## src/rtl/avrxb_pkg.sv

```systemverilog
// avrxb_pkg: shared definitions for the AVR external-memory bridge and the
// register-mapped peripherals hanging off it.
//   state_e       bridge FSM states
//   UNMAPPED_DEF  read value for addresses outside every slot
//   REG_*         register offsets (0..7) common to all peripherals
package avrxb_pkg;

    typedef enum logic [1:0] {
        S_QUIET = 2'd0,
        S_IDLE  = 2'd1,
        S_WR    = 2'd2,
        S_RD    = 2'd3
    } state_e;

    localparam logic [7:0] UNMAPPED_DEF = 8'h5a;

    localparam logic [2:0] REG_CNTRL = 3'd0;
    localparam logic [2:0] REG_CNTRH = 3'd1;
    localparam logic [2:0] REG_CMPL  = 3'd2;
    localparam logic [2:0] REG_CMPH  = 3'd3;
    localparam logic [2:0] REG_PRSC  = 3'd4;
    localparam logic [2:0] REG_STAT  = 3'd5;
    localparam logic [2:0] REG_IEN   = 3'd6;
    localparam logic [2:0] REG_CTRL  = 3'd7;

endpackage

```

## src/rtl/avr_xmem_bridge_sync2.sv

```systemverilog
// sync2: two-flop synchroniser for an asynchronous single-bit input.
// Both stages are exported because the bridge samples data on s1 while it
// detects edges on s2.
//   clk      in   system clock
//   reset_n  in   asynchronous active-low reset (flops load RST_VAL)
//   d_i      in   asynchronous input
//   s1_o     out  first stage
//   s2_o     out  second stage
module sync2 #(
    parameter logic RST_VAL = 1'b0
) (
    input  logic clk,
    input  logic reset_n,
    input  logic d_i,
    output logic s1_o,
    output logic s2_o
);

    logic s1_q, s2_q;

    always_ff @(posedge clk or negedge reset_n) begin
        if (!reset_n) begin
            s1_q <= RST_VAL;
            s2_q <= RST_VAL;
        end else begin
            s1_q <= d_i;
            s2_q <= s1_q;
        end
    end

    assign s1_o = s1_q;
    assign s2_o = s2_q;

endmodule

```

## src/rtl/avr_xmem_bridge.sv

```systemverilog
// avr_xmem_bridge: AVR multiplexed external-memory bus to internal peripheral
// register bus. Each AVR cycle becomes at most one single-clock strobe.
// Optional feature macro: AVRXB_IRQ_EN (interrupt pending/mask registers just
// above the slot range, and an active-low irq_n output).
//   clk, reset_n          system clock, async active-low reset
//   ale, wr_n, rd_n       AVR strobes (asynchronous)
//   ad_in, ah             AVR AD[7:0] input side, A[15:8]
//   ad_out, ad_oe         AVR AD drive value and output enable
//   a, d, cs              peripheral register address, write data, slot select
//   wdstb, rdstb          one-clock write / read strobes
//   rdata                 flat per-slot read data, slot i at [8i+7:8i]
//   irq_in, irq_n         peripheral interrupts in, AVR interrupt pin out
module avr_xmem_bridge
    import avrxb_pkg::*;
#(
    parameter int          NSLOT     = 4,
    parameter logic [15:0] BASE_ADDR = 16'h1100,
    parameter logic [7:0]  UNMAPPED  = UNMAPPED_DEF
) (
    input  logic               clk,
    input  logic               reset_n,
    input  logic               ale,
    input  logic               wr_n,
    input  logic               rd_n,
    input  logic [7:0]         ad_in,
    input  logic [7:0]         ah,
    output logic [7:0]         ad_out,
    output logic               ad_oe,
    output logic [2:0]         a,
    output logic [7:0]         d,
    output logic [NSLOT-1:0]   cs,
    output logic               wdstb,
    output logic               rdstb,
    input  logic [8*NSLOT-1:0] rdata,
    input  logic [NSLOT-1:0]   irq_in,
    output logic               irq_n
);

    localparam int          SLOT_W = (NSLOT > 1) ? $clog2(NSLOT) : 1;
    localparam logic [15:0] SPAN   = 16'(8 * NSLOT);

    // ---------------- synchronisers ----------------
    logic ale_s1, ale_s2, wr_s1, wr_s2, rd_s1_unused, rd_s2;

    sync2 #(.RST_VAL(1'b0)) u_sync_ale (.clk(clk), .reset_n(reset_n), .d_i(ale),
                                        .s1_o(ale_s1), .s2_o(ale_s2));
    sync2 #(.RST_VAL(1'b1)) u_sync_wr  (.clk(clk), .reset_n(reset_n), .d_i(wr_n),
                                        .s1_o(wr_s1), .s2_o(wr_s2));
    sync2 #(.RST_VAL(1'b1)) u_sync_rd  (.clk(clk), .reset_n(reset_n), .d_i(rd_n),
                                        .s1_o(rd_s1_unused), .s2_o(rd_s2));

    logic ale_prev_q, wr_prev_q, rd_prev_q;
    logic ale_fall, wr_fall, wr_rise, rd_fall, rd_rise;

    assign ale_fall = ale_prev_q & ~ale_s2;
    assign wr_fall  = wr_prev_q  & ~wr_s2;
    assign wr_rise  = ~wr_prev_q &  wr_s2;
    assign rd_fall  = rd_prev_q  & ~rd_s2;
    assign rd_rise  = ~rd_prev_q &  rd_s2;

    // ---------------- address / data capture ----------------
    logic [7:0] alo_q, ah_q, wdat_q;

    always_ff @(posedge clk or negedge reset_n) begin
        if (!reset_n) begin
            alo_q      <= '0;
            ah_q       <= '0;
            wdat_q     <= '0;
            ale_prev_q <= 1'b0;
        end else begin
            ale_prev_q <= ale_s2;
            if (ale_s1)
                alo_q <= ad_in;
            if (ale_fall)
                ah_q <= ah;
            if (!wr_s1 && !ale_s1)
                wdat_q <= ad_in;
        end
    end

    // ---------------- decode ----------------
`ifdef AVRXB_IRQ_EN
    logic [NSLOT-1:0] mask_q;
    logic             is_pend, is_mask;
`endif
    logic [15:0]       addr, off;
    logic              mapped;
    logic [SLOT_W-1:0] slot;
    logic [NSLOT-1:0]  slot_oh;
    logic [7:0]        rd_val;

    always_comb begin
        addr    = {ah_q, alo_q};
        off     = addr - BASE_ADDR;   // wraps below BASE_ADDR, so one compare covers both ends
        mapped  = (off < SPAN);
        slot    = off[SLOT_W+2:3];
        slot_oh = NSLOT'(1) << slot;
        rd_val  = UNMAPPED;
`ifdef AVRXB_IRQ_EN
        is_pend = (off == SPAN);
        is_mask = (off == SPAN + 16'd1);
        if (mapped)
            rd_val = rdata[{slot, 3'b000} +: 8];
        else if (is_pend)
            rd_val = 8'(irq_in);
        else if (is_mask)
            rd_val = 8'(mask_q);
`else
        if (mapped)
            rd_val = rdata[{slot, 3'b000} +: 8];
`endif
    end

    // ---------------- bus FSM ----------------
    state_e           state_q;
    logic             quiet_q;
    logic [1:0]       fill_q;
    logic             oe_q;
    logic [7:0]       ad_out_q, d_q;
    logic [2:0]       a_q;
    logic [NSLOT-1:0] cs_q;
    logic             wdstb_q, rdstb_q;

    always_ff @(posedge clk or negedge reset_n) begin
        if (!reset_n) begin
            state_q   <= S_QUIET;
            quiet_q   <= 1'b0;
            fill_q    <= 2'b00;
            wr_prev_q <= 1'b1;
            rd_prev_q <= 1'b1;
            oe_q      <= 1'b0;
            ad_out_q  <= '0;
            a_q       <= '0;
            d_q       <= '0;
            cs_q      <= '0;
            wdstb_q   <= 1'b0;
            rdstb_q   <= 1'b0;
`ifdef AVRXB_IRQ_EN
            mask_q    <= '1;
`endif
        end else begin
            // fill_q[1] marks the point where s2 reflects the pin rather than
            // the synchroniser reset value; a strobe held low through reset
            // must not look like two idle clocks.
            fill_q    <= {fill_q[0], 1'b1};
            wr_prev_q <= wr_s2;
            rd_prev_q <= rd_s2;
            wdstb_q   <= 1'b0;
            rdstb_q   <= 1'b0;
            case (state_q)
                S_QUIET: begin
                    if (fill_q[1] && wr_s2 && rd_s2) begin
                        if (quiet_q) begin
                            state_q <= S_IDLE;
                            quiet_q <= 1'b0;
                        end else begin
                            quiet_q <= 1'b1;
                        end
                    end else begin
                        quiet_q <= 1'b0;
                    end
                end
                S_IDLE: begin
                    if (wr_fall && rd_s2) begin
                        state_q <= S_WR;
                    end else if (rd_fall && wr_s2) begin
                        // ad_out only loads here, while oe is still clear
                        state_q  <= S_RD;
                        oe_q     <= 1'b1;
                        ad_out_q <= rd_val;
                        if (mapped) begin
                            rdstb_q <= 1'b1;
                            a_q     <= addr[2:0];
                            cs_q    <= slot_oh;
                        end else begin
                            // no slot owns this read, so nothing is selected
                            cs_q <= '0;
                        end
                    end else if (!wr_s2 || !rd_s2) begin
                        // simultaneous falls, or a strobe already low
                        state_q <= S_QUIET;
                    end
                end
                S_WR: begin
                    if (wr_rise) begin
                        state_q <= S_IDLE;
                        if (mapped) begin
                            wdstb_q <= 1'b1;
                            a_q     <= addr[2:0];
                            d_q     <= wdat_q;
                            cs_q    <= slot_oh;
                        end
`ifdef AVRXB_IRQ_EN
                        else if (is_mask) begin
                            mask_q <= wdat_q[NSLOT-1:0];
                        end
`endif
                    end
                end
                S_RD: begin
                    if (rd_rise) begin
                        oe_q    <= 1'b0;
                        state_q <= S_IDLE;
                    end
                end
                default: state_q <= S_QUIET;
            endcase
        end
    end

    // raw rd_n releases the bus without waiting for the synchroniser
    assign ad_oe  = oe_q & ~rd_n;
    assign ad_out = ad_out_q;
    assign a      = a_q;
    assign d      = d_q;
    assign cs     = cs_q;
    assign wdstb  = wdstb_q;
    assign rdstb  = rdstb_q;

    // ---------------- interrupt ----------------
`ifdef AVRXB_IRQ_EN
    logic irq_n_q;

    always_ff @(posedge clk or negedge reset_n) begin
        if (!reset_n)
            irq_n_q <= 1'b1;
        else
            irq_n_q <= ~|(irq_in & mask_q);
    end

    assign irq_n = irq_n_q;
`else
    logic irq_unused;
    assign irq_unused = ^irq_in;
    assign irq_n      = 1'b1;
`endif

endmodule
```

## config.mk

```make
export PLATFORM = ihp-sg13g2
export DESIGN_NAME = avr_xmem_bridge
export DESIGN_NICKNAME = d
export VERILOG_FILES = /design/src/rtl/avrxb_pkg.sv /design/src/rtl/avr_xmem_bridge_sync2.sv /design/src/rtl/avr_xmem_bridge.sv
export SDC_FILE = /design/constraint.sdc
export NUM_CORES = 1
export LEC_CHECK = 0
export BUFFER_PORTS_ARGS = -buffer_cell sg13g2_buf_2
export CAP_MARGIN = 5
export CELL_PAD_IN_SITES_DETAIL_PLACEMENT = 1
export CELL_PAD_IN_SITES_GLOBAL_PLACEMENT = 2
export CORE_ASPECT_RATIO = 0.7
export CORE_MARGIN = 20
export CORE_UTILIZATION = 37
export DETAILED_ROUTE_END_ITERATION = 8
export PLACE_DENSITY = 0.85
export SETUP_SLACK_MARGIN = 0.1
export SYNTH_ARGS = -nofsm -noshare
export SYNTH_HDL_FRONTEND = slang
export SYNTH_SLANG_ARGS = --single-unit
export TNS_END_PERCENT = 1
```

## constraint.sdc

```tcl
create_clock -name clk -period 1.1 [get_ports clk]
set_input_delay 0 -clock clk [delete_from_list [all_inputs] [get_ports clk]]
set_output_delay 0 -clock clk [all_outputs]
set_load 0.02 [all_outputs]
```

## ihp-sg13g2_excerpts/config.mk

```make
# From ihp-sg13g2/config.mk (excerpt)
# A value set with ?= is a default, which the design's own settings replace.
export DONT_USE_CELLS += \
sg13g2_lgcp_1 \
sg13g2_sighold \
sg13g2_slgcp_1 \
sg13g2_dfrbp_2
export IO_PLACER_V ?= Metal2
export IO_PLACER_H ?= Metal3
export MIN_ROUTING_LAYER    ?= Metal2
export MAX_ROUTING_LAYER    ?= Metal5
```

## ihp-sg13g2_excerpts/tech.lef

```lef
# From ihp-sg13g2/lef/sg13g2_tech.lef (excerpt)
LAYER Metal1
  TYPE ROUTING ;
  DIRECTION HORIZONTAL ;
  PITCH 0.42 ;
  WIDTH 0.16 ;
END Metal1
LAYER Metal2
  TYPE ROUTING ;
  DIRECTION VERTICAL ;
  PITCH 0.48 ;
  WIDTH 0.20 ;
END Metal2
LAYER Metal3
  TYPE ROUTING ;
  DIRECTION HORIZONTAL ;
  PITCH 0.42 ;
  WIDTH 0.20 ;
END Metal3
LAYER Metal4
  TYPE ROUTING ;
  DIRECTION VERTICAL ;
  PITCH 0.48 ;
  WIDTH 0.20 ;
END Metal4
LAYER Metal5
  TYPE ROUTING ;
  DIRECTION HORIZONTAL ;
  PITCH 0.42 ;
  WIDTH 0.20 ;
END Metal5
# From ihp-sg13g2/lef/sg13g2_stdcell.lef (excerpt)
SITE CoreSite
  CLASS CORE ;
  SIZE 0.48 BY 3.78 ;
END CoreSite
```

## ihp-sg13g2_excerpts/setRC.tcl

```tcl
# From ihp-sg13g2/setRC.tcl (excerpt)
# kohm/um and pF/um, for estimates until the routed wires are extracted.
set_layer_rc -layer Metal2 -resistance 2.53519E-03 -capacitance 1.69121E-04
set_layer_rc -layer Metal3 -resistance 1.54329E-03 -capacitance 1.82832E-04
set_layer_rc -layer Metal4 -resistance 6.31424E-04 -capacitance 1.66454E-04
set_layer_rc -layer Metal5 -resistance 6.84051E-04 -capacitance 8.57431E-05
set_wire_rc -signal -resistance 2.07259E-03 -capacitance 1.73072E-04
set_wire_rc -clock -resistance 2.48603E-03 -capacitance 1.44812E-04
```

## ihp-sg13g2_excerpts/cells.lib

```liberty
/* Parts of the Liberty data used for synthesis and timing (excerpt, values as in the source).
   Cells: for some kinds of gate, the type with the most total area after synthesis of the first
   run. Some cells of the worst setup path after synthesis of the first run are included. Some of
   that path's arcs have their delay table, with only the index points near the path's slews and
   loads. Where several tables fit an arc's edges, the slowest sets its delay; tables that set no
   delay on this path are left out. Everything else is left out. */
/* ihp-sg13g2/lib/sg13g2_stdcell_typ_1p20V_25C.lib */
library (sg13g2_stdcell_typ_1p20V_25C) {
  delay_model : table_lookup;
  capacitive_load_unit (1,pf);
  leakage_power_unit : "1pW";
  time_unit : "1ns";
  voltage_unit : "1V";
  nom_temperature : 25;
  nom_voltage : 1.2;
  operating_conditions (sg13g2_stdcell_typ_1p20V_25C) {
    process : 1;
    temperature : 25;
    voltage : 1.2;
  }
  lu_table_template (TIMING_DELAY_7x7ds1) {
    variable_1 : input_net_transition;
    variable_2 : total_output_net_capacitance;
  }
  cell (sg13g2_dfrbpq_1) {
    area : 48.9888;
    cell_leakage_power : 510.516;
    pin (Q) {
      direction : "output";
      function : "IQ";
      timing () {
        related_pin : "CLK";
        timing_sense : non_unate;
        timing_type : rising_edge;
        cell_rise (TIMING_DELAY_7x7ds1) {
          index_1 ("0.0186, 0.0966, 0.174");
          index_2 ("0.0234, 0.039");
          values ( \
            "0.221556, 0.264872", \
            "0.259702, 0.303134", \
            "0.28525, 0.328671" \
          );
        }
      }
    }
    pin (CLK) {
      direction : "input";
      capacitance : 0.00276968;
      rise_capacitance : 0.00296935;
      fall_capacitance : 0.00253673;
    }
    pin (D) {
      direction : "input";
      capacitance : 0.00141962;
      rise_capacitance : 0.00140953;
      fall_capacitance : 0.00142972;
    }
    pin (RESET_B) {
      direction : "input";
      capacitance : 0.00508666;
      rise_capacitance : 0.00509659;
      fall_capacitance : 0.00507838;
    }
    ff (IQ,IQN) {
      clear : "RESET_B'";
      clocked_on : "CLK";
      next_state : "D";
    }
  }
  cell (sg13g2_inv_1) {
    area : 5.4432;
    cell_leakage_power : 63.0032;
    pin (Y) {
      direction : "output";
      function : "!(A)";
    }
    pin (A) {
      direction : "input";
      capacitance : 0.00286745;
      rise_capacitance : 0.0029192;
      fall_capacitance : 0.00281571;
    }
  }
  cell (sg13g2_mux2_1) {
    area : 18.144;
    cell_leakage_power : 246.339;
    pin (X) {
      direction : "output";
      function : "(!S*A0)+(S*A1)";
      timing () {
        related_pin : "S";
        timing_sense : negative_unate;
        timing_type : combinational;
        when : "(A0 * !A1)";
        cell_rise (TIMING_DELAY_7x7ds1) {
          index_1 ("0.0186, 0.0966");
          index_2 ("0.001, 0.0234");
          values ( \
            "0.115562, 0.184804", \
            "0.148863, 0.218209" \
          );
        }
      }
    }
    pin (A0) {
      direction : "input";
      capacitance : 0.00278055;
      rise_capacitance : 0.00282301;
      fall_capacitance : 0.00273808;
    }
    pin (A1) {
      direction : "input";
      capacitance : 0.00288461;
      rise_capacitance : 0.0029269;
      fall_capacitance : 0.00284232;
    }
    pin (S) {
      direction : "input";
      capacitance : 0.00505031;
      rise_capacitance : 0.00509659;
      fall_capacitance : 0.00500403;
    }
  }
  cell (sg13g2_nand3b_1) {
    area : 12.7008;
    pin (Y) {
      direction : "output";
      function : "!(!A_N*B*C)";
      timing () {
        related_pin : "C";
        timing_sense : negative_unate;
        timing_type : combinational;
        cell_fall (TIMING_DELAY_7x7ds1) {
          index_1 ("0.0966, 0.174");
          index_2 ("0.001, 0.0234, 0.039");
          values ( \
            "0.0852217, 0.226951, 0.320666", \
            "0.10193, 0.253028, 0.347963" \
          );
        }
      }
    }
    pin (A_N) {
      direction : "input";
      capacitance : 0.00222256;
      rise_capacitance : 0.00225252;
      fall_capacitance : 0.00219259;
    }
    pin (B) {
      direction : "input";
      capacitance : 0.00297309;
      rise_capacitance : 0.00307879;
      fall_capacitance : 0.00286738;
    }
    pin (C) {
      direction : "input";
      capacitance : 0.00298984;
      rise_capacitance : 0.00311115;
      fall_capacitance : 0.00286853;
    }
  }
  cell (sg13g2_nor2_2) {
    area : 10.8864;
    pin (Y) {
      direction : "output";
      function : "!(A+B)";
      timing () {
        related_pin : "B";
        timing_sense : negative_unate;
        timing_type : combinational;
        cell_rise (TIMING_DELAY_7x7ds1) {
          index_1 ("0.0966, 0.174, 0.3294");
          index_2 ("0.001, 0.0234");
          values ( \
            "0.0515849, 0.133242", \
            "0.062146, 0.161613", \
            "0.0767924, 0.204997" \
          );
        }
      }
    }
    pin (A) {
      direction : "input";
      capacitance : 0.00580332;
      rise_capacitance : 0.0057576;
      fall_capacitance : 0.00584904;
    }
    pin (B) {
      direction : "input";
      capacitance : 0.00560432;
      rise_capacitance : 0.00575112;
      fall_capacitance : 0.00545751;
    }
  }
  cell (sg13g2_o21ai_1) {
    area : 9.072;
    cell_leakage_power : 126.64;
    pin (Y) {
      direction : "output";
      function : "!((A1+A2)*B1)";
    }
    pin (A1) {
      direction : "input";
      capacitance : 0.00337155;
      rise_capacitance : 0.00346418;
      fall_capacitance : 0.00327892;
    }
    pin (A2) {
      direction : "input";
      capacitance : 0.0033406;
      rise_capacitance : 0.00352754;
      fall_capacitance : 0.00315366;
    }
    pin (B1) {
      direction : "input";
      capacitance : 0.00320963;
      rise_capacitance : 0.00329962;
      fall_capacitance : 0.00311964;
    }
  }
}
```

-- Word level (Yosys, flattened, before mapping)
Index checks and enable logic that the tools add are counted.
- register bits after elaboration: 64
- input bits: 57
- output and inout bits: 27
- add/subtract/negate cells: 1
- order comparisons: 1
- eq/ne operators: 11
- shift operators: 2
- mux-type cells: 32
- bitwise logic cells: 13
- reduce and logical (&&, ||, !) cells: 19
- operators by type and width (operator ; count):
    variable part select 32 x 6 -> 8 bit ; 1
    two-way mux 4 bit ; 5
    less-than comparator 16 x 6 -> 1 bit, second input constant ; 1
    subtractor 16 x 13 -> 16 bit, second input constant ; 1
    two-way mux 2 bit ; 7
    != test 2 bit, second input constant ; 7
    two-way mux 3 bit ; 4
    two-way mux 1 bit ; 11
    AND reduction 5 bit ; 2
    two-way mux 8 bit ; 1
    case mux 2 bit (4 select lines) ; 1
    case mux 4 bit (2 select lines) ; 1
    AND reduction 4 bit ; 2
    NOT 1 bit ; 7
    AND 1 bit ; 6
    case mux 3 bit (2 select lines) ; 1
    AND reduction 3 bit ; 2
    logical AND 1 bit ; 5
    == test 2 bit, second input constant ; 2
    zero test 1 bit ; 4
    != test 4 bit, second input constant ; 1
    nonzero test 2 bit ; 2
    << shifter 1 x 2 -> 4 bit, first input constant ; 1
    == test 2 x 1 -> 1 bit, second input constant ; 1
    3 further kinds ; 3

-- Longest topological paths before layout
Gate-level depths: netlist of the first run.
- depth in word-level cells: 6
- gate-level depth with buffers: 7
- gate-level depth less buffers: 5

-- Hierarchy
Synthesis of the first run repeated with hierarchy kept, for this count alone.
- cell total of the unflattened synthesis: 211
- area, all modules: 4991.4 µm²
- modules (own cells, without submodules) (module ; instances ; cells each ; area an instance (µm²) ; sequential area each (µm²)):
    avr_xmem_bridge ; 1 ; 199 ; 4653.9 ; 2841.4
    sync2 at u_sync_rd ... ; 2 ; 5 ; 119.8 ; 98.0
    sync2 at u_sync_ale ; 1 ; 2 ; 98.0 ; 98.0

-- Worst setup path after synthesis of the first run
OpenSTA, ideal clock, no wires.
- path kind: register to register
- start point: register state_q[1]
- end point: register d_q[1], in the netlist d[1]
- library setup time: 0.119 ns
- arrival time: 0.915 ns
- path slack: 0.066 ns
- stages on the path, launching flop included: 6
- path buffers: 1
- period minus slack after synthesis: 1.034 ns
- path through: dfrbpq_1 > nand3b_1 > nor2_2 > nand4_1 > buf_4 > mux2_1
- cells in the longest elaborated chain, start to end: 2
- ends and longest elaborated chain (element ; line ; source):
    from (decl) ; avr_xmem_bridge.sv:115 ; state_e state_q;
    from (signal assigned) ; avr_xmem_bridge.sv:126 ; state_q <= S_QUIET;
    from (signal assigned) ; avr_xmem_bridge.sv:154 ; state_q <= S_IDLE;
    from (signal assigned) ; avr_xmem_bridge.sv:165 ; state_q <= S_WR;
    == test 2 bit ; avr_xmem_bridge.sv:150 ; case (state_q)
    AND reduction 3 bit (no source line) ; n/a ;
    to (signal assigned) ; avr_xmem_bridge.sv:190 ; d_q <= wdat_q;
    to (decl) ; avr_xmem_bridge.sv:119 ; logic [7:0] ad_out_q, d_q;
Every way passes these cells.
A chain may end at the register's enable or synchronous reset.

-- Worst setup path after layout of the first run
- start point: register alo_q[7]
- end point: register d_q[7], in the netlist d[7]
- cells in the longest elaborated chain, start to end: 3
- ends and longest elaborated chain (element ; line ; source):
    from (decl) ; avr_xmem_bridge.sv:62 ; logic [7:0] alo_q, ah_q, wdat_q;
    from (signal assigned) ; avr_xmem_bridge.sv:73 ; alo_q <= ad_in;
    subtractor 16 x 13 -> 16 bit ; avr_xmem_bridge.sv:94 ; off = addr - BASE_ADDR;
    less-than comparator 16 x 6 -> 1 bit ; avr_xmem_bridge.sv:95 ; mapped = (off < SPAN);
    AND reduction 3 bit (no source line) ; n/a ;
Every way passes these cells.

-- Use of the excerpt's cells after synthesis of the first run
- instances and area (cell ; count ; total area (µm²)):
    dfrbpq_1 ; 64 ; 3135.3
    mux2_1 ; 31 ; 562.5
    o21ai_1 ; 12 ; 108.9
    inv_1 ; 15 ; 81.6
    nand3b_1 ; 2 ; 25.4
    nor2_2 ; 2 ; 21.8
    other types (22) ; 70 ; 961.5
    all cells ; 196 ; 4896.9

-- Slew, load and delay along the worst setup path after synthesis of the first run
OpenSTA, ideal clock, no wires.
- path kind: register to register
- launch clock arrival: 0.0000 ns
- arc by arc (cell ; arc ; transitions ; input slew (ns) ; output load (pF) ; arc delay (ns)):
    dfrbpq_1 ; CLK to Q ; rise to rise ; 0.0000 ; 0.0246 ; 0.2158
    nand3b_1 ; C to Y ; rise to fall ; 0.1080 ; 0.0083 ; 0.1343
    nor2_2 ; B to Y ; fall to rise ; 0.0994 ; 0.0087 ; 0.0802
    nand4_1 ; C to Y ; rise to fall ; 0.0669 ; 0.0135 ; 0.1962
    buf_4 ; A to X ; fall to fall ; 0.1916 ; 0.0415 ; 0.1581
    mux2_1 ; S to X ; fall to rise ; 0.0514 ; 0.0014 ; 0.1308
- arrival time: 0.9155 ns
- required time: 0.9812 ns
- path slack: 0.0658 ns

==> results.rst, run 1 <==
.. list-table::
   :header-rows: 1

   * - Metric
     - Value
   * - Run status
     - finished with violations
   * - Failing checks
     - max-fanout violations, negative setup slack
   * - Vias after detailed routing
     - 1981
   * - Mean post-synth cell area
     - roughly 25 sq um
   * - Lkg Pwr
     - 0.3850 uW
   * - CTS root buf
     - buf_4
   * - Global-route wire length before repair
     - 16470 um
   * - Routed via count divided by cell count
     - 5.534
   * - Port Buf Inserts
     - 78
   * - Final worst path period share
     - 103.0%
   * - Worst voltage drop across the vdd grid
     - 6.533 mV
   * - Library cells used by synthesis
     - 28
   * - Required time of the critical path
     - 1.32 ns
   * - Switching power
     - 892.4 uW
   * - Most Frequent Cell on Critical Path
     - buf_4
   * - Class of the most critical setup path
     - register to register
   * - Hold wc startpoint
     - rdata[6]
   * - Tap Cells
     - 0
   * - Pre-CTS WS
     - -0.06408 ns
   * - Width of the chip
     - 177.5 um
   * - Count of pins on the block boundary
     - 84
   * - GR Util All Layers
     - under 10%
   * - Final Slew Violations
     - 0
   * - Weighted congestion reported at the end of routability-driven placement
     - 0.6055
   * - Area fraction of the dominant cell type after synthesis
     - between 60% and 70%
   * - Worst R2R Setup Slack
     - -0.03 ns
   * - Max-fanout violation count
     - 1
   * - Final net count
     - 402
   * - Core region area
     - 0.01245 sq mm
   * - Fin Setup TNS
     - -0.1863 ns
   * - Drt wl/cell
     - 30.32 um
   * - Commonest non-fill, non-tap cell in the layout
     - buf_2
   * - Ordered cell list for the critical path
     - nor4_2 -> buf_1 -> nand4_1 -> buf_4 -> buf_4 -> mux2_2
   * - Post-DRT Antenna Nets
     - 0
   * - Instance area after placement
     - 0.005802 sq mm
   * - Latest clock arrival within the worst-skew pair
     - 0.34 ns
   * - Die area
     - about 0.024 sq mm
   * - Leading post-synthesis cells by cell area
     - dfrbpq_1, mux2_1, mux4_1
   * - Vias in the first global route
     - 2310
   * - Maximum number of pins on one net before global-route repair
     - 17
   * - Arrival time at the worst endpoint
     - 1.35 ns
   * - Worst R2R Path Depth
     - 6
   * - Synth Cell Area
     - between 0.004 and 0.005 sq mm
   * - Synthesized netlist cell count
     - 196
   * - Starting utilization of the core area
     - 39.32%
   * - Clock tree from TritonCTS
     - done
   * - Internal Dissipation
     - 4754 uW
   * - Slew @ Worst Pin
     - 0.2449 ns
   * - Cts bufs inserted
     - 17
   * - Number of levels in the clock H-tree
     - 4
   * - Share of final-layout standard cells stronger than drive strength 1
     - between 30 and 40%
   * - Gate power share
     - 7.1%
   * - Number of stages on the worst hold path
     - 4
   * - Setup violators final
     - 10
   * - Count of yosys warnings during synthesis
     - 1
   * - Height of the chip
     - 136.3 um
   * - Largest fanout on the critical path
     - 4
   * - Total clock sinks
     - 64
   * - Share of synthesized area occupied by flip-flops and latches
     - 64.03%
   * - Register bit total from synthesis
     - 64
   * - Startpoint type of the worst setup path
     - register
   * - Worst Hold Path EP
     - ad_out[6]
   * - Cell area after layout
     - 0.006751 sq mm
   * - Top achievable clock speed
     - 882.8 MHz
   * - Global-route congestion overflow total
     - 0
   * - Number of diodes added for antenna fixing
     - 0
   * - Share of power burned in the clock network
     - 34.2%
   * - Total power
     - 5647 uW
   * - Sequential cell fraction of total power
     - 58.7%
   * - Tightest Hold Check Type
     - primary input to register
   * - Crit path capture type
     - register
   * - Routed Wire Length
     - 10850 um
   * - Number of design rule violations left after detail routing
     - 0
   * - Final-layout worst hold slack
     - 0.02367 ns
   * - Number of detailed-route iterations in the first pass
     - 4
   * - Area grow syn2layout
     - 37.87%
   * - Worst slew slack as a fraction of its limit
     - approximately 90%
   * - Max-cap viol count
     - 0
   * - Post-route minimum period
     - approximately 1.1 ns
   * - Top library cells by usage in the layout, fill and taps aside
     - buf_2, dfrbpq_1, buf_1, mux2_1, dlygate4sd3_1
   * - Maximum count of clock buffers along a single path
     - 2
   * - Hold violation total from the final report
     - 0
   * - Switching Share
     - 15.80%
   * - Pwr per Cell Area
     - 836.4 mW/mm^2
   * - Setup repair after global routing missed its margin
     - yes
   * - Worst Skew
     - 0.003715 ns
   * - Worst-case setup margin in the final layout
     - -0.03274 ns
   * - Worst reg2reg path startpoint
     - alo_q[7]
   * - Delay of the slowest critical-path stage
     - ~0.19 ns
   * - End of the worst register-to-register path
     - d[7]
   * - Initial antenna violation count
     - 0
   * - Post-synth top area cell
     - dfrbpq_1
   * - Detailed placement HPWL
     - 8270 um
   * - Slowest cell on crit path
     - dfrbpq_2
   * - Initial detailed-routing violation count
     - 54
   * - Rows
     - 24
   * - Clk pin slew, worst setup/hold paths
     - 0.03 ns
power by group through the flow:
stage | combinational [uW] | clock (uW) | sequential [uW]
5_1_grt | 435 | 2060 | 3330
3_5_place_dp | 351 | 0 | 3340
2_1_floorplan | 203 | 0 | 3310
4_1_cts | 401 | 1960 | 3320
6_report | 401 | 1930 | 3320
3_3_place_gp | 341 | 0 | 3340
logic make-up (layout without fill, tap and decap cells):
family          after synthesis  in the layout  synth area share [%]
other cells                   1              2                0.1482
flops                        64             64                 64.03
simple gates                 41             41                 8.522
buf+inv                      27            188                 4.261
compound gates               22             22                 4.517
mux                          41             41                 18.53
Yosys cell counts (all sizes together):
cell / count
inv: 16
mux4: 8
nor4: 4
nor2: 6
nand3b: 2
mux2: 33
nand4: 3
tiehi: 1
a21oi: 2
a21o: 4
nor3: 1
a22oi: 4
nor2b: 7
dfrbpq: 64
o21ai: 12
buf: 11
nand2b: 3
or2: 2
nand3: 7
nand2: 5
and4: 1
stage by stage:
stage               util, %  std cells
global route          54.21        358
global placement      46.59        297
detailed placement    46.59        297
finish                54.21        358
floorplan                 -        197
CTS                   53.99        357
routing by layer:
layer / wire length (um) / up-vias / GRT usage (%)
Metal5: 0 / - / 0
Metal4: 55 / 0 / 0.01943
Metal3: 5627 / 11 / 11.23
Metal2: 5171 / 908 / 14.77
Metal1: - / 1062 / -
worst max-delay path, delay by kind of cell (launching register included):
| kind | cells | cell delay [ns] |
|---|---|---|
| flip-flops | 1 | 0.19 |
| buffers and inverters | 3 | 0.34 |
| multiplexers | 1 | 0.14 |
| AND/OR/NAND/NOR | 2 | 0.34 |
state kept, by name (all words and copies together), names as in the netlist, 2 cells and up:
| register | flops |
|---|---|
| ad_out | 8 |
| ah_q | 8 |
| alo_q | 8 |
| d | 8 |
| wdat_q | 8 |
| cs | 4 |
| a | 3 |
| fill_q | 2 |
| state_q | 2 |
worst max path at each step:
stage / from / to / slack, ns / cells past startpoint
final: alo_q[7] / d[7] / -0.03 / 6
after global placement: ah_q[4] / d[1] / 0.03 / 7
after detailed placement: u_sync_wr.s2_o / d[3] / -0.06 / 6
after global routing: alo_q[7] / d[2] / -0.13 / 6
after CTS: alo_q[7] / d[7] / 0.00004 / 6
after floorplan: u_sync_wr.s2_o / d[1] / 0.10 / 5
final cells by class:
type,count,area (sq um)
Clock buffer,32,500.8
Timing Repair Buffer,140,1446
Tie cell,2,14.52
Inverter,16,88.91
Sequential cell,64,3143
Fill cell,744,5703
Multi-Input combinational cell,104,1559
timing repair:
item	in CTS	in global routing
resized for setup	8	2
pin swaps	11	5
endpoints found under the hold margin	34	1
hold buffers	20	1
setup buffers	8	0
setup endpoints to repair	23	23
(Power assumes the default switching activity.)
==> inputs of run 2 (changes only) <==
CTS_BUF_LIST = sg13g2_buf_8 sg13g2_buf_16   (was unset)
HOLD_SLACK_MARGIN = 0.15   (was unset)
==> run 2 against run 1 <==
  * The flow still finishes with violations (max-fanout violations, negative setup slack)
  * Sequential share of layout area fell by 5.2 points
  * Clock-buffer cell count fell by 15
  * Global-route usage rose by 1.3 points
  * Sequential power barely moved
  * Clock skew rose by 0.0026 ns
  * Critical endpoint unchanged
  * Via count rose by 9.9%
  * Clock power rose by 60%
  * Highest routed layer unchanged
==> results.rst, run 2 (synthesis results as in run 1) <==
.. list-table::
   :header-rows: 1

   * - Metric
     - Value
   * - Routed Wire Length
     - 13020 um
   * - Core region area
     - roughly 0.012 sq mm
   * - Worst reg2reg path startpoint
     - state_q[1]
   * - Post-Place Cells
     - about 300
   * - Height of the chip
     - between 100 and 150 um
   * - Hold wc startpoint
     - wr_n
   * - Commonest non-fill, non-tap cell in the layout
     - buf_2
   * - Global-route wire length before repair
     - 19430 um
   * - Class of the most critical setup path
     - register to register
   * - Final-layout worst hold slack
     - 0.1823 ns
   * - Clock tree from TritonCTS
     - done
   * - Required time of the critical path
     - between 1 and 1.5 ns
   * - Share of final-layout standard cells stronger than drive strength 1
     - 31.46%
   * - Instance area after placement
     - a little under 0.006 sq mm
   * - Vias in the first global route
     - 2516
   * - Initial antenna violation count
     - 0
   * - Weighted congestion reported at the end of routability-driven placement
     - 0.6055
   * - Crit path capture type
     - register
   * - Initial detailed-routing violation count
     - 108
   * - GR Util All Layers
     - around 7.7%
   * - Total power
     - 6897 uW
   * - Number of diodes added for antenna fixing
     - 0
   * - Final worst path period share
     - 105.3%
   * - Sequential cell area
     - 0.003144 sq mm
   * - Detailed placement HPWL
     - 8270 um
   * - Share of power burned in the clock network
     - 44.8%
   * - Setup repair after global routing missed its margin
     - yes
   * - Arrival time at the worst endpoint
     - 1.33 ns
   * - Cts bufs inserted
     - 17
   * - GRT Metal2 Usage
     - 19.45%
   * - Gr busiest metal
     - Metal2
   * - Port Buf Inserts
     - 78
   * - Start point of the critical path
     - state_q[1]
   * - Worst-case setup margin in the final layout
     - -0.05863 ns
   * - Clk pin slew, worst setup/hold paths
     - approximately 0.030 ns
   * - Slew @ Worst Pin
     - 0.2491 ns
   * - Latest clock arrival within the worst-skew pair
     - 0.29 ns
   * - Post-DRT Antenna Nets
     - 0
   * - Lkg Pwr
     - 0.3486 uW
   * - Tightest Hold Check Type
     - primary input to register
   * - Starting utilization of the core area
     - 39.32%
   * - Worst Skew
     - around 0.0064 ns
   * - Area occupied by multi-input gates
     - 0.001551 sq mm
   * - Worst slew slack as a fraction of its limit
     - 90.06%
   * - Final instance count without filler cells
     - 391
   * - Number of detailed-route iterations in the first pass
     - 4
   * - Pwr per Cell Area
     - 907.9 mW/mm^2
   * - Worst voltage drop across the vdd grid
     - 12.58 mV
   * - Top achievable clock speed
     - 863.1 MHz
   * - Setup violators final
     - 19
   * - Final Slew Violations
     - 0
   * - Max-cap viol count
     - 0
   * - Number of design rule violations left after detail routing
     - 0
   * - Total of fill cells in the finished design
     - 698
   * - Metal4 layer usage reported by global route
     - less than 1%
   * - Count of pins on the block boundary
     - 84
   * - Switching Share
     - between 10% and 20%
   * - Area grow syn2layout
     - 55.13%
   * - Internal Dissipation
     - a little under 6000 uW
   * - Gate power share
     - 7.0%
   * - Startpoint type of the worst setup path
     - register
   * - Max-fanout violation count
     - 1
   * - Largest fanout on the critical path
     - 4
   * - Number of levels in the clock H-tree
     - 4
   * - Maximum count of clock buffers along a single path
     - 2
   * - Die area
     - around 0.024 sq mm
   * - CTS root buf
     - buf_8
   * - Cell area after layout
     - 0.007597 sq mm
   * - Final net count
     - 435
   * - Switching power
     - between 1000 and 1500 uW
   * - Routed via count divided by cell count
     - approximately 5.6
   * - Vias after detailed routing
     - 2178
   * - Maximum number of pins on one net before global-route repair
     - 17
   * - Post-route minimum period
     - 1.159 ns
   * - Failing checks
     - max-fanout violations, negative setup slack
   * - Sequential cell fraction of total power
     - 48.1%
   * - Run status
     - finished with violations
   * - Hold violation total from the final report
     - 0
   * - Global-route congestion overflow total
     - 0
   * - Metal3 usage in global routing
     - 11.97%
   * - Width of the chip
     - 177.5 um
   * - Drt wl/cell
     - approximately 33 um
   * - Final core utilization
     - about three fifths
   * - Tap Cells
     - 0
   * - Total clock sinks
     - 64
   * - Rows
     - 24
   * - Top library cells by usage in the layout, fill and taps aside
     - buf_2, dfrbpq_1, dlygate4sd3_1, mux2_1
==> run 2: per-layer routing <==
layer / part of all wire [%] / vias up / wire length, um
Metal1: - / 1129 / -
Metal4: 2.5 / 0 / 332
Metal3: 46 / 39 / 5932
Metal5: 0 / - / 0
Metal2: 52 / 1010 / 6759
==> run 2: area by class of cell <==
class / instances / area share, %
tie: 2 / 0.1911
timing repair buffer: 173 / 25.89
multi-input combinational: 104 / 20.42
clock inverter: 15 / 1.075
clock buffer: 17 / 9.864
sequential: 64 / 41.39
inverter: 16 / 1.170
==> run 2: power groups by stage <==
stage	Sequential, uW	Combinational (uW)	Clock, uW
after global routing	3330	519	3220
after detailed placement	3340	351	0
after CTS	3320	470	3120
after global placement	3340	341	0
final	3320	485	3090
after floorplan	3310	203	0
==> run 2: final timing paths <==
check / to / slack [ns] / cells after the start
hold reg to reg: u_sync_rd.s2_o / 0.20 / 0
min in group asynchronous: ad_out[3] / 0.41 / 3
max in group asynchronous: wdat_q[1] / 0.37 / 4
setup / recovery: d[7] / -0.06 / 6
hold / removal: u_sync_wr.s1_o / 0.18 / 3
setup reg to reg: d[7] / -0.06 / 6
==> run 2: critical path, cell delays in order, from the launching register on <==
cell and delay, ns:
dfrbpq_2 0.20, nand3b_1 0.15, nor2_2 0.13, nand4_1 0.19, buf_4 0.14, buf_4 0.09, mux2_2 0.14
==> run 2: what timing repair did <==
| action | 4_1_cts | 5_1_grt |
|---|---|---|
| resized for setup | 8 | 2 |
| endpoints found under the setup margin | 23 | 23 |
| hold endpoints to repair | 47 | 0 |
| setup buffers | 8 | 2 |
| pin swaps | 10 | 9 |
| hold buffers | 52 | 0 |
==> run 2: stage by stage <==
stage               setup WS [ns]   TNS (ns)
floorplan                  0.1035          0
global placement          0.03331          0
detailed placement       -0.06408    -0.4072
CTS                     -0.005689  -0.006241
global route              -0.1261     -2.144
finish                   -0.05863    -0.5140
==> inputs of run 3 (changes only) <==
BUFFER_PORTS_ARGS = -buffer_cell sg13g2_buf_1   (was -buffer_cell sg13g2_buf_2)
==> run 3 against run 2 <==
  * The flow still finishes with violations (max-fanout violations, negative setup slack)
  * Routed wire length decreased by 4.4%
  * Power decreased by 0.32%
  * Cell count decreased by 2.6%
  * Setup slack improved by 0.054 ns
  * Die area unchanged
  * Critical path depth unchanged
  * Global-route usage decreased by 0.32 points
  * Sequential cell count unchanged
  * Register-to-register slack improved by 0.05 ns
  * Combinational power decreased by 5.6%
  * Fmax increased by 4.9%
  * Design area decreased by 2.1%
==> results.rst, run 3 (synthesis results as in run 1) <==
.. list-table::
   :header-rows: 1

   * - Metric
     - Value
   * - Run status
     - finished with violations
   * - Failing checks
     - max-fanout violations, negative setup slack
   * - Hold violation total from the final report
     - 0
   * - Worst-case setup margin in the final layout
     - -0.004496 ns
   * - Post-DRT Antenna Nets
     - 0
   * - Final net count
     - 425
   * - Worst Skew
     - 0.008114 ns
   * - Worst R2R Path Depth
     - 6
   * - Vias after detailed routing
     - 2121
   * - Max-fanout violation count
     - 1
   * - Post-Place Cells
     - 296
   * - Final Slew Violations
     - 0
   * - Number of detailed-route iterations in the first pass
     - 4
   * - Total of fill cells in the finished design
     - 704
   * - Final-layout worst hold slack
     - 0.1697 ns
   * - Top achievable clock speed
     - slightly above 900 MHz
   * - Count of pins on the block boundary
     - 84
   * - Routed Wire Length
     - 12450 um
   * - Ordered cell list for the critical path
     - nor4_2 -> buf_1 -> nand4_1 -> buf_4 -> buf_16 -> mux2_1
   * - Slowest cell on crit path
     - dfrbpq_2
   * - Clk pin slew, worst setup/hold paths
     - 0.03 ns
   * - Core region area
     - 0.01245 sq mm
   * - Height of the chip
     - around 140 um
   * - Start point of the critical path
     - ah_q[5]
   * - Delay of the slowest critical-path stage
     - 0.19 ns
   * - CTS root buf
     - buf_8
   * - Share of final-layout standard cells stronger than drive strength 1
     - 11.29%
   * - Vias in the first global route
     - 2493
   * - Routed via count divided by cell count
     - roughly 5.6
   * - Cts bufs inserted
     - 17
   * - Global-route congestion overflow total
     - 0
   * - Starting utilization of the core area
     - approximately 40%
   * - Die area
     - 0.02419 sq mm
   * - Post-route minimum period
     - 1.104 ns
   * - Lkg Pwr
     - 0.3546 uW
   * - Setup violators final
     - 1
   * - Top library cells by usage in the layout, fill and taps aside
     - buf_1, dfrbpq_1, dlygate4sd3_1, mux2_1, inv_1
   * - Max-cap viol count
     - 0
   * - Worst slew slack as a fraction of its limit
     - 89.49%
   * - GR Util All Layers
     - 7.333%
   * - Arrival time at the worst endpoint
     - 1.28 ns
   * - Number of diodes added for antenna fixing
     - 0
   * - Initial detailed-routing violation count
     - 84
   * - Weighted congestion reported at the end of routability-driven placement
     - 0.6027
   * - Number of levels in the clock H-tree
     - 4
   * - Maximum count of clock buffers along a single path
     - 2
   * - Largest fanout on the critical path
     - 8
   * - Rows
     - 24
   * - Number of stages on the worst setup path
     - 6
   * - Worst reg2reg path startpoint
     - ah_q[5]
   * - Initial antenna violation count
     - 0
   * - Total clock sinks
     - between 60 and 70
   * - Startpoint type of the worst setup path
     - register
   * - Crit path capture type
     - register
   * - Worst path buffer plus inverter count
     - 3
   * - Port Buf Inserts
     - a little under 80
   * - Top Family by Delay on Critical Path
     - buffers and inverters
   * - Global-route wire length before repair
     - 18650 um
   * - Pwr per Cell Area
     - 924.4 mW/mm^2
   * - End of the worst register-to-register path
     - d[3]
   * - Area grow syn2layout
     - 51.87%
   * - Final instance count without filler cells
     - ~380
   * - Width of the chip
     - 177.5 um
   * - Worst voltage drop across the vdd grid
     - 10.95 mV
   * - Detailed placement HPWL
     - 7903 um
   * - Tightest Hold Check Type
     - primary input to register
   * - Maximum number of pins on one net before global-route repair
     - 17
   * - Tap Cells
     - 0
   * - Latest clock arrival within the worst-skew pair
     - 0.29 ns
   * - Drt wl/cell
     - 32.67 um
   * - Number of design rule violations left after detail routing
     - 0
   * - Setup repair after global routing missed its margin
     - yes
   * - Capturing instance or port of the critical path
     - d[3]
   * - Commonest non-fill, non-tap cell in the layout
     - buf_1
   * - Worst R2R Setup Slack
     - -0.004 ns
   * - Class of the most critical setup path
     - register to register
   * - Final worst path period share
     - 100.4%
   * - Clock tree from TritonCTS
     - done
   * - Required time of the critical path
     - 1.27 ns
   * - Slew @ Worst Pin
     - roughly 0.26 ns
-- run 3: cell types whose count changed in the layout (fill, tap and decap cells not counted) --
cell and change:
dfrbpq_1 +2, buf_4 -2, buf_2 -79, buf_16 +1
nor2_2 -1, dfrbpq_2 -2, buf_1 +68, buf_8 +2
nor2_1 +1, nor3_2 +1, nor3_1 -1
-- run 3: cell type report --
cell class	count	area, sq um	area share [%]
sequential	64	3141	42.23
tie	2	14.52	0.1952
clock inverter	15	81.65	1.098
inverter	16	88.91	1.195
multi-input combinational	104	1555	20.91
clock buffer	17	749.3	10.08
timing repair buffer	163	1807	24.30
-- run 3: repair_timing --
item | 4_1_cts | 5_1_grt
pin swaps | 5 | 5
setup endpoints to repair | 23 | 23
hold buffers | 52 | 0
setup buffers | 1 | 0
gates resized for setup | 4 | 3
hold endpoints to repair | 39 | 0
-- run 3: stage by stage --
step	utilization (%)	area [sq um]	setup WS (ns)	power, uW	TNS [ns]
5_1_grt	59.72	7437	-0.07187	7055	-0.9836
4_1_cts	59.41	7399	0.009147	6898	0
6_report	59.72	7437	-0.004496	6875	-0.004496
2_1_floorplan	-	4906	0.1035	3517	0
3_3_place_gp	45.75	5697	0.03464	3657	0
3_5_place_dp	45.75	5697	0.006868	3670	0
-- run 3: worst min path at each step --
stage | startpoint | end | slack (ns) | cells past startpoint
floorplan | ale | u_sync_ale.s1_o | 0.03 | 0
global placement | ale | u_sync_ale.s1_o | 0.09 | 1
detailed placement | ale | u_sync_ale.s1_o | 0.09 | 1
CTS | ale | u_sync_ale.s1_o | 0.16 | 2
global route | ale | u_sync_ale.s1_o | 0.15 | 2
finish | ale | u_sync_ale.s1_o | 0.17 | 2
-- run 3: metal layers --
layer / global-route usage (%) / wire (um) / up-vias
Metal5: 0 / 0 / -
Metal4: 0.2526 / 231 / 0
Metal3: 11.90 / 5716 / 30
Metal2: 18.01 / 6500 / 984
Metal1: - / - / 1107
-- run 3: power breakdown --
| group | switching (uW) | total (uW) | internal (uW) |
|---|---|---|---|
| clock | 887 | 3100 | 2210 |
| combinational | 165 | 458 | 293 |
| sequential | 59.8 | 3320 | 3260 |
